**src/rtl/wbc_irq_latch_if.sv**
```systemverilog
// Wishbone register-slave bus bundle for wbc_irq_latch.
// The master drives the address, data, cycle, strobe and write enable signals.
// The slave returns read data and a one-cycle acknowledge.
interface wbc_irq_latch_if;
    logic [1:0]  wb_adr_i;
    logic [15:0] wb_dat_i;
    logic [15:0] wb_dat_o;
    logic        wb_cyc_i;
    logic        wb_stb_i;
    logic        wb_we_i;
    logic        wb_ack_o;

    modport master (
        output wb_adr_i,
        output wb_dat_i,
        output wb_cyc_i,
        output wb_stb_i,
        output wb_we_i,
        input  wb_dat_o,
        input  wb_ack_o
    );

    modport slave (
        input  wb_adr_i,
        input  wb_dat_i,
        input  wb_cyc_i,
        input  wb_stb_i,
        input  wb_we_i,
        output wb_dat_o,
        output wb_ack_o
    );
endinterface

```
**src/rtl/wbc_irq_latch.sv**
```systemverilog
// wbc_irq_latch: interrupt request front end for N peripheral sources.
// Each source is either rising-edge latched or passed through as a level.
// It is then gated by a software enable mask and registered onto ireq.
// Mask, pending and raw state are reachable through a 4-word Wishbone slave:
//   0 ENA (RW), 1 PEND (R, write-1-clear on edge bits), 2 RAW (R), 3 reserved.
// Optional build macro WBC_IRQ_SYNC_EN adds a two-flop synchroniser on src.
//
// Bus handshake: a transfer is offered while wb_cyc_i & wb_stb_i are high.
// The slave accepts it on the edge where wb_ack_o is low, and raises wb_ack_o
// for exactly one cycle on that same edge. The register write and the wb_dat_o
// load also happen on that edge. A strobe held high is therefore
// acknowledged on alternate cycles.
module wbc_irq_latch #(
    parameter int           N    = 1,
    parameter logic [N-1:0] EDGE = {N{1'b1}}
) (
    input  logic                 wb_clk_i,
    input  logic                 wb_rst_i,
    wbc_irq_latch_if.slave       bus,
    input  logic [N-1:0]         src,
    output logic [N-1:0]         ireq,
    input  logic [N-1:0]         iack
);

    // Source value seen by the edge/level logic (optionally synchronised).
    logic [N-1:0] s;

`ifdef WBC_IRQ_SYNC_EN
    logic [N-1:0] sync_1;
    logic [N-1:0] sync_2;

    // Two-flop synchroniser for asynchronous peripheral lines.
    always_ff @(posedge wb_clk_i) begin
        if (wb_rst_i) begin
            sync_1 <= '0;
            sync_2 <= '0;
        end else begin
            sync_1 <= src;
            sync_2 <= sync_1;
        end
    end

    assign s = sync_2;
`else
    assign s = src;
`endif

    logic [N-1:0] prev;
    logic [N-1:0] pend;
    logic [N-1:0] ena;
    logic [N-1:0] pend_next;

    logic         bus_hit;
    logic         reg_wr;
    logic         pend_w1c;
    logic [15:0]  rd_data;

    // Upper data bits beyond N carry no register state.
    logic         unused_dat;
    assign unused_dat = ^bus.wb_dat_i;

    assign bus_hit  = bus.wb_cyc_i & bus.wb_stb_i & ~bus.wb_ack_o;
    assign reg_wr   = bus_hit & bus.wb_we_i;
    assign pend_w1c = reg_wr & (bus.wb_adr_i == 2'd1);

    // Read mux; bits at and above N read as zero.
    always_comb begin
        rd_data = 16'h0000;
        case (bus.wb_adr_i)
            2'd0:    rd_data = 16'(ena);
            2'd1:    rd_data = 16'(pend);
            2'd2:    rd_data = 16'(s);
            default: rd_data = 16'h0000;
        endcase
    end

    // Next pending state: edge bits set on rise (set wins over clears), level bits follow s.
    always_comb begin
        pend_next = pend;
        for (int i = 0; i < N; i++) begin
            if (EDGE[i]) begin
                if (s[i] & ~prev[i]) begin
                    pend_next[i] = 1'b1;
                end else if (iack[i] | (pend_w1c & bus.wb_dat_i[i])) begin
                    pend_next[i] = 1'b0;
                end
            end else begin
                pend_next[i] = s[i];
            end
        end
    end

    // Bus acknowledge and read-data register.
    always_ff @(posedge wb_clk_i) begin
        if (wb_rst_i) begin
            bus.wb_ack_o <= 1'b0;
            bus.wb_dat_o <= 16'h0000;
        end else begin
            bus.wb_ack_o <= bus_hit;
            if (bus_hit) begin
                bus.wb_dat_o <= rd_data;
            end
        end
    end

    // Interrupt state: edge history, pending, enable mask and registered requests.
    // prev resets to all ones so lines already high at reset do not look like edges.
    always_ff @(posedge wb_clk_i) begin
        if (wb_rst_i) begin
            prev <= '1;
            pend <= '0;
            ena  <= '0;
            ireq <= '0;
        end else begin
            prev <= s;
            pend <= pend_next;
            ireq <= pend & ena;
            if (reg_wr && (bus.wb_adr_i == 2'd0)) begin
                ena <= bus.wb_dat_i[N-1:0];
            end
        end
    end

endmodule

```
**src/flat_wrapper.sv**
```systemverilog
// flat-port wrapper written by rule: the top's interface ports become plain ports
module wbc_irq_latch_flat 
#(
    parameter int           N    = 1,
    parameter logic [N-1:0] EDGE = {N{1'b1}}
)
  (wb_clk_i, wb_rst_i, src, ireq, iack, bus_wb_adr_i, bus_wb_dat_i, bus_wb_cyc_i, bus_wb_stb_i, bus_wb_we_i, bus_wb_dat_o, bus_wb_ack_o);
  wbc_irq_latch_if bus_i ();
  input  logic wb_clk_i;
  input  logic wb_rst_i;
  input  logic [N-1:0] src;
  output logic [N-1:0] ireq;
  input  logic [N-1:0] iack;
  input wire logic [$bits(bus_i.wb_adr_i)-1:0] bus_wb_adr_i;
  input wire logic [$bits(bus_i.wb_dat_i)-1:0] bus_wb_dat_i;
  input wire logic [$bits(bus_i.wb_cyc_i)-1:0] bus_wb_cyc_i;
  input wire logic [$bits(bus_i.wb_stb_i)-1:0] bus_wb_stb_i;
  input wire logic [$bits(bus_i.wb_we_i)-1:0] bus_wb_we_i;
  output wire logic [$bits(bus_i.wb_dat_o)-1:0] bus_wb_dat_o;
  output wire logic [$bits(bus_i.wb_ack_o)-1:0] bus_wb_ack_o;
  assign bus_i.wb_adr_i = bus_wb_adr_i;
  assign bus_i.wb_dat_i = bus_wb_dat_i;
  assign bus_i.wb_cyc_i = bus_wb_cyc_i;
  assign bus_i.wb_stb_i = bus_wb_stb_i;
  assign bus_i.wb_we_i = bus_wb_we_i;
  assign bus_wb_dat_o = bus_i.wb_dat_o;
  assign bus_wb_ack_o = bus_i.wb_ack_o;
  wbc_irq_latch #(.N(N), .EDGE(EDGE)) u_core (.wb_clk_i(wb_clk_i), .wb_rst_i(wb_rst_i), .bus(bus_i), .src(src), .ireq(ireq), .iack(iack));
endmodule
```
**config.mk**
```make
export PLATFORM = asap7
export DESIGN_NAME = wbc_irq_latch_flat
export DESIGN_NICKNAME = d
export VERILOG_FILES = /design/src/rtl/wbc_irq_latch_if.sv /design/src/rtl/wbc_irq_latch.sv /design/src/flat_wrapper.sv
export SDC_FILE = /design/constraint.sdc
export NUM_CORES = 1
export LEC_CHECK = 0
export BUFFER_PORTS_ARGS = -buffer_cell BUFx2_ASAP7_75t_R
export CELL_PAD_IN_SITES_DETAIL_PLACEMENT = 1
export CELL_PAD_IN_SITES_GLOBAL_PLACEMENT = 1
export CORE_MARGIN = 2
export CORE_UTILIZATION = 25
export CORNER = TC
export DETAILED_ROUTE_END_ITERATION = 10
export PLACE_DENSITY = 0.84
export SLEW_MARGIN = 30
export SYNTH_ARGS = -nofsm -noshare
export SYNTH_HDL_FRONTEND = slang
export SYNTH_SLANG_ARGS = --single-unit
```
**constraint.sdc**
```tcl
# times in ps, capacitances in fF
create_clock -name wb_clk_i -period 461 [get_ports wb_clk_i]
set_input_delay 46.1 -clock wb_clk_i [delete_from_list [all_inputs] [get_ports wb_clk_i]]
set_output_delay 46.1 -clock wb_clk_i [all_outputs]
set_load 1 [all_outputs]
```
==> results.yml, run 1 <==
run_status:
  run_status: "complete, no violations"
synth:
  ys_seq_elements: 6
  ys_seq_area_share_pct: 33.2
  syn_inst: 49
  post_synth_instance_area_um2: 5.26
  yosys_most_used_dff: "DFFHQNx1_ASAP7_75t_R"
  yosys.area.top_type_share_pct: 33.2
  post-synth-top-count-cell: "BUFx2_ASAP7_75t_R"
  synth.top_cells.by_area: "DFFHQNx1_ASAP7_75t_R (33%), BUFx2_ASAP7_75t_R (21%), INVx1_ASAP7_75t_R (7.5%)"
  asyncSetResetFlopFracSynth_pct: 0
  leading_cell_types_by_count_after_synthesis: "BUFx2_ASAP7_75t_R (15), INVx1_ASAP7_75t_R (9), DFFHQNx1_ASAP7_75t_R (6)"
  synth_cell_type_count: 17
  synth_top_area_cell: "DFFHQNx1_ASAP7_75t_R"
  synth_warn: 1
  synth.avg_cell_area_um2: 0.107
detailed_routing:
  wl_per_cell_um: 1.33
  drt_pass1_iterations: 1
  m4RoutedLength_um: 20
  drt_drc_violations_left: 0
  dr_total_vias: 397
  drt-m2-wl_um: 42
  postRouteWirelength_um: 126
  drt-vias-per-instance: 4.18
  route.antenna.remaining_nets: 0
  m3RoutedLength_um: 52
  dr.first_iter.drc_count: 0
critical_path:
  cp-endpoint: "bus_wb_ack_o"
  crit_path_launch: "u_core.bus.wb_ack_o$_SDFF_PP0_"
  timing.setup.critical_path_class: "register to output pin"
  worstReg2RegStart: "u_core.bus.wb_ack_o$_SDFF_PP0_"
  critical_path.startpoint_type: "register"
  worstSetupEndpointType: "output pin"
  worst_ep_required_time_ps: 415
  timing.rr.end: "u_core.ena$_SDFFE_PP0P_"
  worst-r2r-setup-slack_ps: 289
  critical_path.max_fanout: 3
  critical_path_arrival_ps: 132
  r2r.worst_path.cells: 3
floorplanning:
  die_y_extent_um: 8.59
  core-area_um2: 19.6
  initial_utilization_pct: 26.9
  die_outline_area_um2: 73.8
  chipWidth_um: 8.59
  ios: 43
  placementRows: 16
cts:
  post-cts-setup-buffer-count: 0
  cts-buffers-inserted: 3
  cts_num_sinks: 6
  cts_hold_buffers: 0
  cts.htree.levels: 1
  clk_path_buf_depth: 2
  worstSkewPairLatency_ps: 35
  cts.repair.resized: 0
  cts_tree: "done"
  clk_pin_slew_worst_paths_ps: 12
  library_cell_used_as_clock_root_buffer: "BUFx2_ASAP7_75t_R"
sta:
  fin_crit_sh_pct: 38.6
  fmax_ghz: 5.63
  timing.max_slew.rel_slack_pct: 88.0
  grt_setup_unrepaired: "no"
  final.min_clock_period_ps: 178
  worst_slew_pin_slew_ps: 38.5
  final.setup.tns_ps: 0
  skew_ps: 1.46
  final_max_slew_violation_count: 0
  setup-violations-final: 0
  hold_viol: 0
placement:
  post-dp-hpwl_um: 118
  number_of_i_o_port_buffers: 12
  gp_congestion: 0.480
cells_and_area:
  final_util_pct: 34.7
  area.growth.synth_to_final_pct: 29.4
  post_route_cells_drive_above_1_share_pct: 36.5
  antenna_cells: 0
  multi_input_area_um2: 1.98
  seqCellArea_um2: 1.75
  layout.nets: 90
  nFillCells: 138
global_route:
  pin_count_of_the_biggest_net_entering_global_routing: 6
  grt_use_total_pct: 2.19
  wire_length_of_the_first_global_routing_pass_um: 188
  globalRouteOverflowTotal: 0
  grt_pass1_vias: 391
power:
  power.density_cell_area_mw_per_mm2: 5050
  power.leakage_nw: 4.63
  ir_drop_uv: 947
hold_path:
  hp-start: "wb_rst_i"
  worstHoldPathCells: 2
  min_path_type: "input pin to register"
run:
  cap_violations: 0
state kept, by name, summed over array words and instances (netlist names):
signal / flops
u_core.ireq: 1
u_core.bus.wb_ack_o: 1
u_core.ena: 1
u_core.bus.wb_dat_o: 1
u_core.pend: 1
u_core.prev: 1
routing by layer:
layer | GRT usage (%) | vias to the layer above | part of all wire, %
M2 | 3.16 | 184 | 33
M4 | 2.81 | 20 | 16
M5 | 1.53 | 0 | 8.7
M1 | - | 156 | -
M7 | 0 | - | 0
M3 | 3.58 | 37 | 41
M6 | 0 | 0 | 0
worst max-delay path, stage by stage, from the launching register on:
cell and delay [ps]:
DFFHQNx1_ASAP7_75t_R 62, INVx1_ASAP7_75t_R 14, BUFx2_ASAP7_75t_R 20
kinds of logic after synthesis:
logic type | count (synthesis) | synth area share [%]
flops | 6 | 33.2
other cells | 1 | 0.831
simple gates | 12 | 24.9
compound gates | 6 | 12.7
buf+inv | 24 | 28.3
layout make-up:
class,count,area share (%)
flip-flops and latches,6,25.7
well taps,32,13.7
inverters,9,5.78
multi-input cells,18,29.1
repair buffers,12,12.8
tie cells,15,9.64
clock buffers,3,3.21
through the flow:
step / power [mW] / area (um2) / hold WS (ps) / worst slack [ps] / instances
6_report: 0.0344 / 6.81 / 26.7 / 283 / 95
5_1_grt: 0.0360 / 6.81 / 24.9 / 277 / 95
4_1_cts: 0.0346 / 6.81 / 25.8 / 281 / 95
3_5_place_dp: 0.0229 / 6.59 / 60.1 / 288 / 92
3_3_place_gp: 0.0228 / 6.59 / 59.5 / 292 / 92
2_1_floorplan: 0.0224 / 5.88 / 42.0 / 294 / 63
cell usage in the layout (no fill, tap or decap), drive strengths merged:
cell,synthesis,final
DFFHQN,6,6
OAI22,1,1
NAND2,2,2
OA211,2,2
AND3,1,1
AND4,1,1
AO21,1,1
AND5,1,1
OR3,2,2
OR2,1,1
NAND3,1,1
OA21,2,2
AND2,2,2
INV,9,9
OR5,1,1
BUF,15,15
TIELO,1,15
worst min path at each step:
stage | endpoint | slack [ps]
2_1_floorplan | u_core.pend$_SDFFE_PP0P_ | 42
3_3_place_gp | u_core.pend$_SDFFE_PP0P_ | 60
3_5_place_dp | u_core.pend$_SDFFE_PP0P_ | 60
4_1_cts | u_core.pend$_SDFFE_PP0P_ | 26
5_1_grt | u_core.pend$_SDFFE_PP0P_ | 25
6_report | u_core.pend$_SDFFE_PP0P_ | 27
report_power, final:
part	switching [mW]	internal [mW]
Combinational	0.00327	0.00285
Clock	0.00512	0.00658
Sequential	0.000347	0.0162
Total	0.00874	0.0256
Note: power is estimated with default switching activity, not from simulation.
==> inputs of run 2 (changes only) <==
CORE_UTILIZATION = 21   (was 25)
PLACE_DENSITY = 0.76   (was 0.84)
clock period = 160 ps   (was 461 ps; I/O delays follow)
==> results.yml, run 2 (same netlist as run 1, synthesis figures left out) <==
run_status:
  run_status: "finished with violations"
  failed_checks: "setup timing"
detailed_routing:
  route.antenna.remaining_nets: 0
  drt_drc_violations_left: 0
  drt-vias-per-instance: 3.91
  postRouteWirelength_um: 131
  dr_total_vias: 383
  drt_pass1_iterations: 2
  wl_per_cell_um: 1.34
  dr.first_iter.drc_count: 3
power:
  power.leakage_nw: 4.70
  ir_drop_uv: 3040
  power_frac_seq_pct: 47.3
  net_switching_share_of_the_total_power_pct: 26.4
  p_int_uw: 74.1
  power.share.combinational_pct: 17.9
  power.density_cell_area_mw_per_mm2: 14500
  power_frac_clock_pct: 34.8
  net-switching-power_uw: 26.5
  total_power_uw: 101
sta:
  fmax_ghz: 6.08
  hold-worst-slack_ps: 3.85
  final_max_slew_violation_count: 0
  final.min_clock_period_ps: 164
  fin_crit_sh_pct: 103
  worst_slew_pin_slew_ps: 38.9
  skew_ps: 2.03
  timing.max_slew.rel_slack_pct: 87.8
  final_critical_path_setup_slack_ps: -4.48
  grt_setup_unrepaired: "yes"
  hold_viol: 0
  final.setup.tns_ps: -4.56
  setup-violations-final: 2
cts:
  clk_pin_slew_worst_paths_ps: 13
  cts-buffers-inserted: 3
  cts.htree.levels: 1
  clk_path_buf_depth: 2
  library_cell_used_as_clock_root_buffer: "BUFx2_ASAP7_75t_R"
  cts_num_sinks: 6
  worstSkewPairLatency_ps: 36
  cts_tree: "done"
global_route:
  global_route.peak_usage_layer: "M2"
  globalRouteOverflowTotal: 0
  globalRoutem3Util_pct: 3.25
  globalRoutem2Util_pct: 3.31
  grt_pass1_vias: 397
  pin_count_of_the_biggest_net_entering_global_routing: 6
  m4_usage_pct: 2.67
  wire_length_of_the_first_global_routing_pass_um: 193
  grt_use_total_pct: 1.99
floorplanning:
  ios: 43
  die_y_extent_um: 9.01
  initial_utilization_pct: 23.3
  chipWidth_um: 9.01
  placementRows: 17
  core-area_um2: 22.6
  die_outline_area_um2: 81.1
placement:
  number_of_i_o_port_buffers: 12
  placed_cell_area_um2: 6.65
  dpl_worst_slack_ps: -8.19
  gp_congestion: 0.476
  post-dp-hpwl_um: 121
hold_path:
  min_path_type: "input pin to register"
critical_path:
  critical_path_arrival_ps: 188
  worst_ep_required_time_ps: 184
  critical_path.startpoint_type: "register"
  timing.setup.critical_path_class: "register to register"
  worstSetupEndpointType: "register"
  critical_path.max_fanout: 4
cells_and_area:
  seqCellArea_um2: 1.75
  nFillCells: 148
  multi_input_area_um2: 1.98
  layout_commonest_cell: "BUFx2_ASAP7_75t_R"
  layout.nets: 91
  area.growth.synth_to_final_pct: 31.9
  final_cell_area_um2: 6.94
  antenna_cells: 0
  most-common-layout-cells: "BUFx2_ASAP7_75t_R (16), TIELOx1_ASAP7_75t_R (15), INVx1_ASAP7_75t_R (9)"
  post_route_cells_drive_above_1_share_pct: 37.5
run:
  cap_violations: 0
## run 2: final cells by class
type                       instances  share of cell area (%)
clock buffer                       3                    3.15
tie                               15                    9.45
tap                               34                    14.3
timing repair buffer              13                    13.7
inverter                           9                    5.67
sequential                         6                    25.2
multi-input combinational         18                    28.6
## run 2: timing repair
action,4_1_cts,5_1_grt
setup buffers,0,0
endpoints found under the setup margin,2,2
hold buffers,1,0
hold endpoints to repair,1,0
resized for setup,0,0
pin swaps,3,1
## run 2: critical path, cell delays in order (launching register included)
cell and delay (ps):
DFFHQNx1_ASAP7_75t_R 63, AND3x4_ASAP7_75t_R 34, AND4x1_ASAP7_75t_R 28, OA211x2_ASAP7_75t_R 26
## run 2: final timing paths
check	start	endpoint	slack, ps	cells after the start
max reg2reg	u_core.bus.wb_ack_o$_SDFF_PP0_	u_core.ena$_SDFFE_PP0P_	-4	3
min	iack	u_core.pend$_SDFFE_PP0P_	4	3
min reg2reg	u_core.prev$_SDFF_PP1_	u_core.pend$_SDFFE_PP0P_	60	2
max	u_core.bus.wb_ack_o$_SDFF_PP0_	u_core.ena$_SDFFE_PP0P_	-4	3
## run 2: through the flow
| step | instances | utilization (%) |
|---|---|---|
| after floorplan | 63 | - |
| after global placement | 94 | 29.5 |
| after detailed placement | 94 | 29.5 |
| after CTS | 98 | 30.8 |
| after global routing | 98 | 30.8 |
| final | 98 | 30.8 |
## run 2: power groups by stage
stage | combinational, mW | sequential (mW) | clock, mW
finish | 0.0180 | 0.0476 | 0.0350
global route | 0.0194 | 0.0476 | 0.0372
CTS | 0.0177 | 0.0476 | 0.0355
detailed placement | 0.0172 | 0.0487 | 0
global placement | 0.0170 | 0.0487 | 0
floorplan | 0.0158 | 0.0487 | 0
## run 2: routing by layer
layer / up-vias / wire length, um
M1: 158 / -
M2: 172 / 44
M3: 36 / 49
M4: 17 / 25
M5: 0 / 11
M6: 0 / 0
M7: - / 0
==> inputs of run 3 (changes only) <==
CORE_UTILIZATION = 25   (was 21)
PLACE_DENSITY = 0.84   (was 0.76)
clock period = 210 ps   (was 160 ps; I/O delays follow)
==> results.yml, run 3 (same netlist as run 1, synthesis figures left out) <==
critical_path:
  critical_path_arrival_ps: 201
  worst_ep_required_time_ps: 240
  timing.critical_path.buf_inv: 0
  cp_slowest_stage_delay_ps: 62
  timing.setup.critical_path_class: "register to register"
  worstReg2RegStart: "u_core.bus.wb_ack_o$_SDFF_PP0_"
  critical-path-top-delay-family: "simple AND/OR/NAND/NOR gates"
  critical_path.startpoint_type: "register"
  worstSetupEndpointType: "register"
  cp_cell_sequence: "NAND3x1 > OR5x1 > OA211x2"
  critical_path.max_fanout: 3
  r2r.worst_path.cells: 3
  timing.rr.end: "u_core.ena$_SDFFE_PP0P_"
  crit_slowest_cell: "DFFHQNx1_ASAP7_75t_R"
  worst-r2r-setup-slack_ps: 39
global_route:
  wire_length_of_the_first_global_routing_pass_um: 188
  grt_use_total_pct: 2.19
  grt_pass1_vias: 391
  globalRouteOverflowTotal: 0
  pin_count_of_the_biggest_net_entering_global_routing: 6
detailed_routing:
  drt-vias-per-instance: 4.22
  route.antenna.remaining_nets: 0
  drt_pass1_iterations: 1
  postRouteWirelength_um: 129
  drt-m2-wl_um: 41
  wl_per_cell_um: 1.34
  drt_drc_violations_left: 0
  dr.first_iter.drc_count: 0
  m3RoutedLength_um: 53
  m4RoutedLength_um: 22
  dr_total_vias: 405
placement:
  gp_congestion: 0.480
  number_of_i_o_port_buffers: 12
  dpl_worst_slack_ps: 37.3
  post-dp-hpwl_um: 118
hold_path:
  min_path_type: "input pin to register"
  hp-start: "iack"
  worstHoldPathCells: 3
  worstHoldEndpoint: "u_core.pend$_SDFFE_PP0P_"
cts:
  cts.htree.levels: 1
  clk_pin_slew_worst_paths_ps: 12
  cts.repair.resized: 0
  library_cell_used_as_clock_root_buffer: "BUFx2_ASAP7_75t_R"
  clk_path_buf_depth: 2
  cts_tree: "done"
  cts-buffers-inserted: 3
  cts_num_sinks: 6
  worstSkewPairLatency_ps: 36
floorplanning:
  initial_utilization_pct: 26.9
  die_outline_area_um2: 73.8
  die_y_extent_um: 8.59
  core-area_um2: 19.6
  placementRows: 16
  ios: 43
  chipWidth_um: 8.59
cells_and_area:
  post_route_cells_drive_above_1_share_pct: 37.5
  antenna_cells: 0
  layout_commonest_cell: "BUFx2_ASAP7_75t_R"
  layout.nets: 91
  final_util_pct: 35.1
  area.growth.synth_to_final_pct: 30.8
  most-common-layout-cells: "BUFx2_ASAP7_75t_R (16), TIELOx1_ASAP7_75t_R (15), INVx1_ASAP7_75t_R (9)"
power:
  power.leakage_nw: 4.70
  power.density_cell_area_mw_per_mm2: 11000
  ir_drop_uv: 2100
sta:
  final_max_slew_violation_count: 0
  grt_setup_unrepaired: "no"
  hold_viol: 0
  timing.max_slew.rel_slack_pct: 88.0
  final_critical_path_setup_slack_ps: 39.0
  fin_crit_sh_pct: 81.5
  skew_ps: 1.65
  fmax_ghz: 5.85
  setup-violations-final: 0
  final.min_clock_period_ps: 171
  final.setup.tns_ps: 0
  worst_slew_pin_slew_ps: 38.5
run:
  cap_violations: 0
run_status:
  run_status: "complete, no violations"
==> run 3: cell counts in the layout (fill, tap and decap cells not counted) <==
Identical to the previous run, type by type.
==> run 3: through the flow <==
step | instance area, um2 | power (mW) | hold WS (ps) | std cells
after floorplan | 5.88 | 0.0491 | 16.9 | 63
after CTS | 6.81 | 0.0759 | 0.725 | 95
after global placement | 6.59 | 0.0500 | 40.4 | 92
after global routing | 6.88 | 0.0794 | 7.13 | 96
final | 6.88 | 0.0759 | 8.86 | 96
after detailed placement | 6.59 | 0.0503 | 40.5 | 92
==> run 3: layout make-up <==
cell class | instances | area (um2)
tie | 15 | 0.656
timing repair buffer | 13 | 0.948
multi-input combinational | 18 | 1.98
sequential | 6 | 1.75
clock buffer | 3 | 0.219
fill | 138 | 12.7
inverter | 9 | 0.394
tap | 32 | 0.933
==> run 3: where the power goes <==
part | internal [mW] | switching (mW)
sequential | 0.0355 | 0.000763
clock | 0.0145 | 0.0114
combinational | 0.00648 | 0.00724
==> run 3: worst min-delay path, delay by kind of cell <==
family,cells,cell delay [ps]
AOI/OAI and AO/OA,1,8
and+or+nand+nor,1,15
buffers and inverters,1,13
==> run 3: routing by layer <==
layer | part of all wire, % | vias to the layer above | track usage, %
M1 | - | 158 | -
M2 | 32 | 190 | 3.16
M3 | 41 | 37 | 3.58
M4 | 17 | 20 | 2.81
M5 | 8.5 | 0 | 1.53
M6 | 0 | 0 | 0
M7 | 0 | - | 0
==> run 3: what timing repair did <==
| item | 4_1_cts | 5_1_grt |
|---|---|---|
| setup buffers | 0 | 0 |
| endpoints found under the hold margin | 0 | 1 |
| hold buffers | 0 | 1 |
==> run 3: worst max-delay path by stage <==
stage / start / endpoint / slack (ps) / depth (start not counted)
floorplan: u_core.bus.wb_ack_o$_SDFF_PP0_ / u_core.ena$_SDFFE_PP0P_ / 43 / 3
global placement: u_core.bus.wb_ack_o$_SDFF_PP0_ / u_core.ena$_SDFFE_PP0P_ / 41 / 3
detailed placement: u_core.bus.wb_ack_o$_SDFF_PP0_ / u_core.ena$_SDFFE_PP0P_ / 37 / 3
CTS: u_core.bus.wb_ack_o$_SDFF_PP0_ / u_core.ena$_SDFFE_PP0P_ / 39 / 3
global route: u_core.bus.wb_ack_o$_SDFF_PP0_ / u_core.ena$_SDFFE_PP0P_ / 35 / 3
finish: u_core.bus.wb_ack_o$_SDFF_PP0_ / u_core.ena$_SDFFE_PP0P_ / 39 / 3
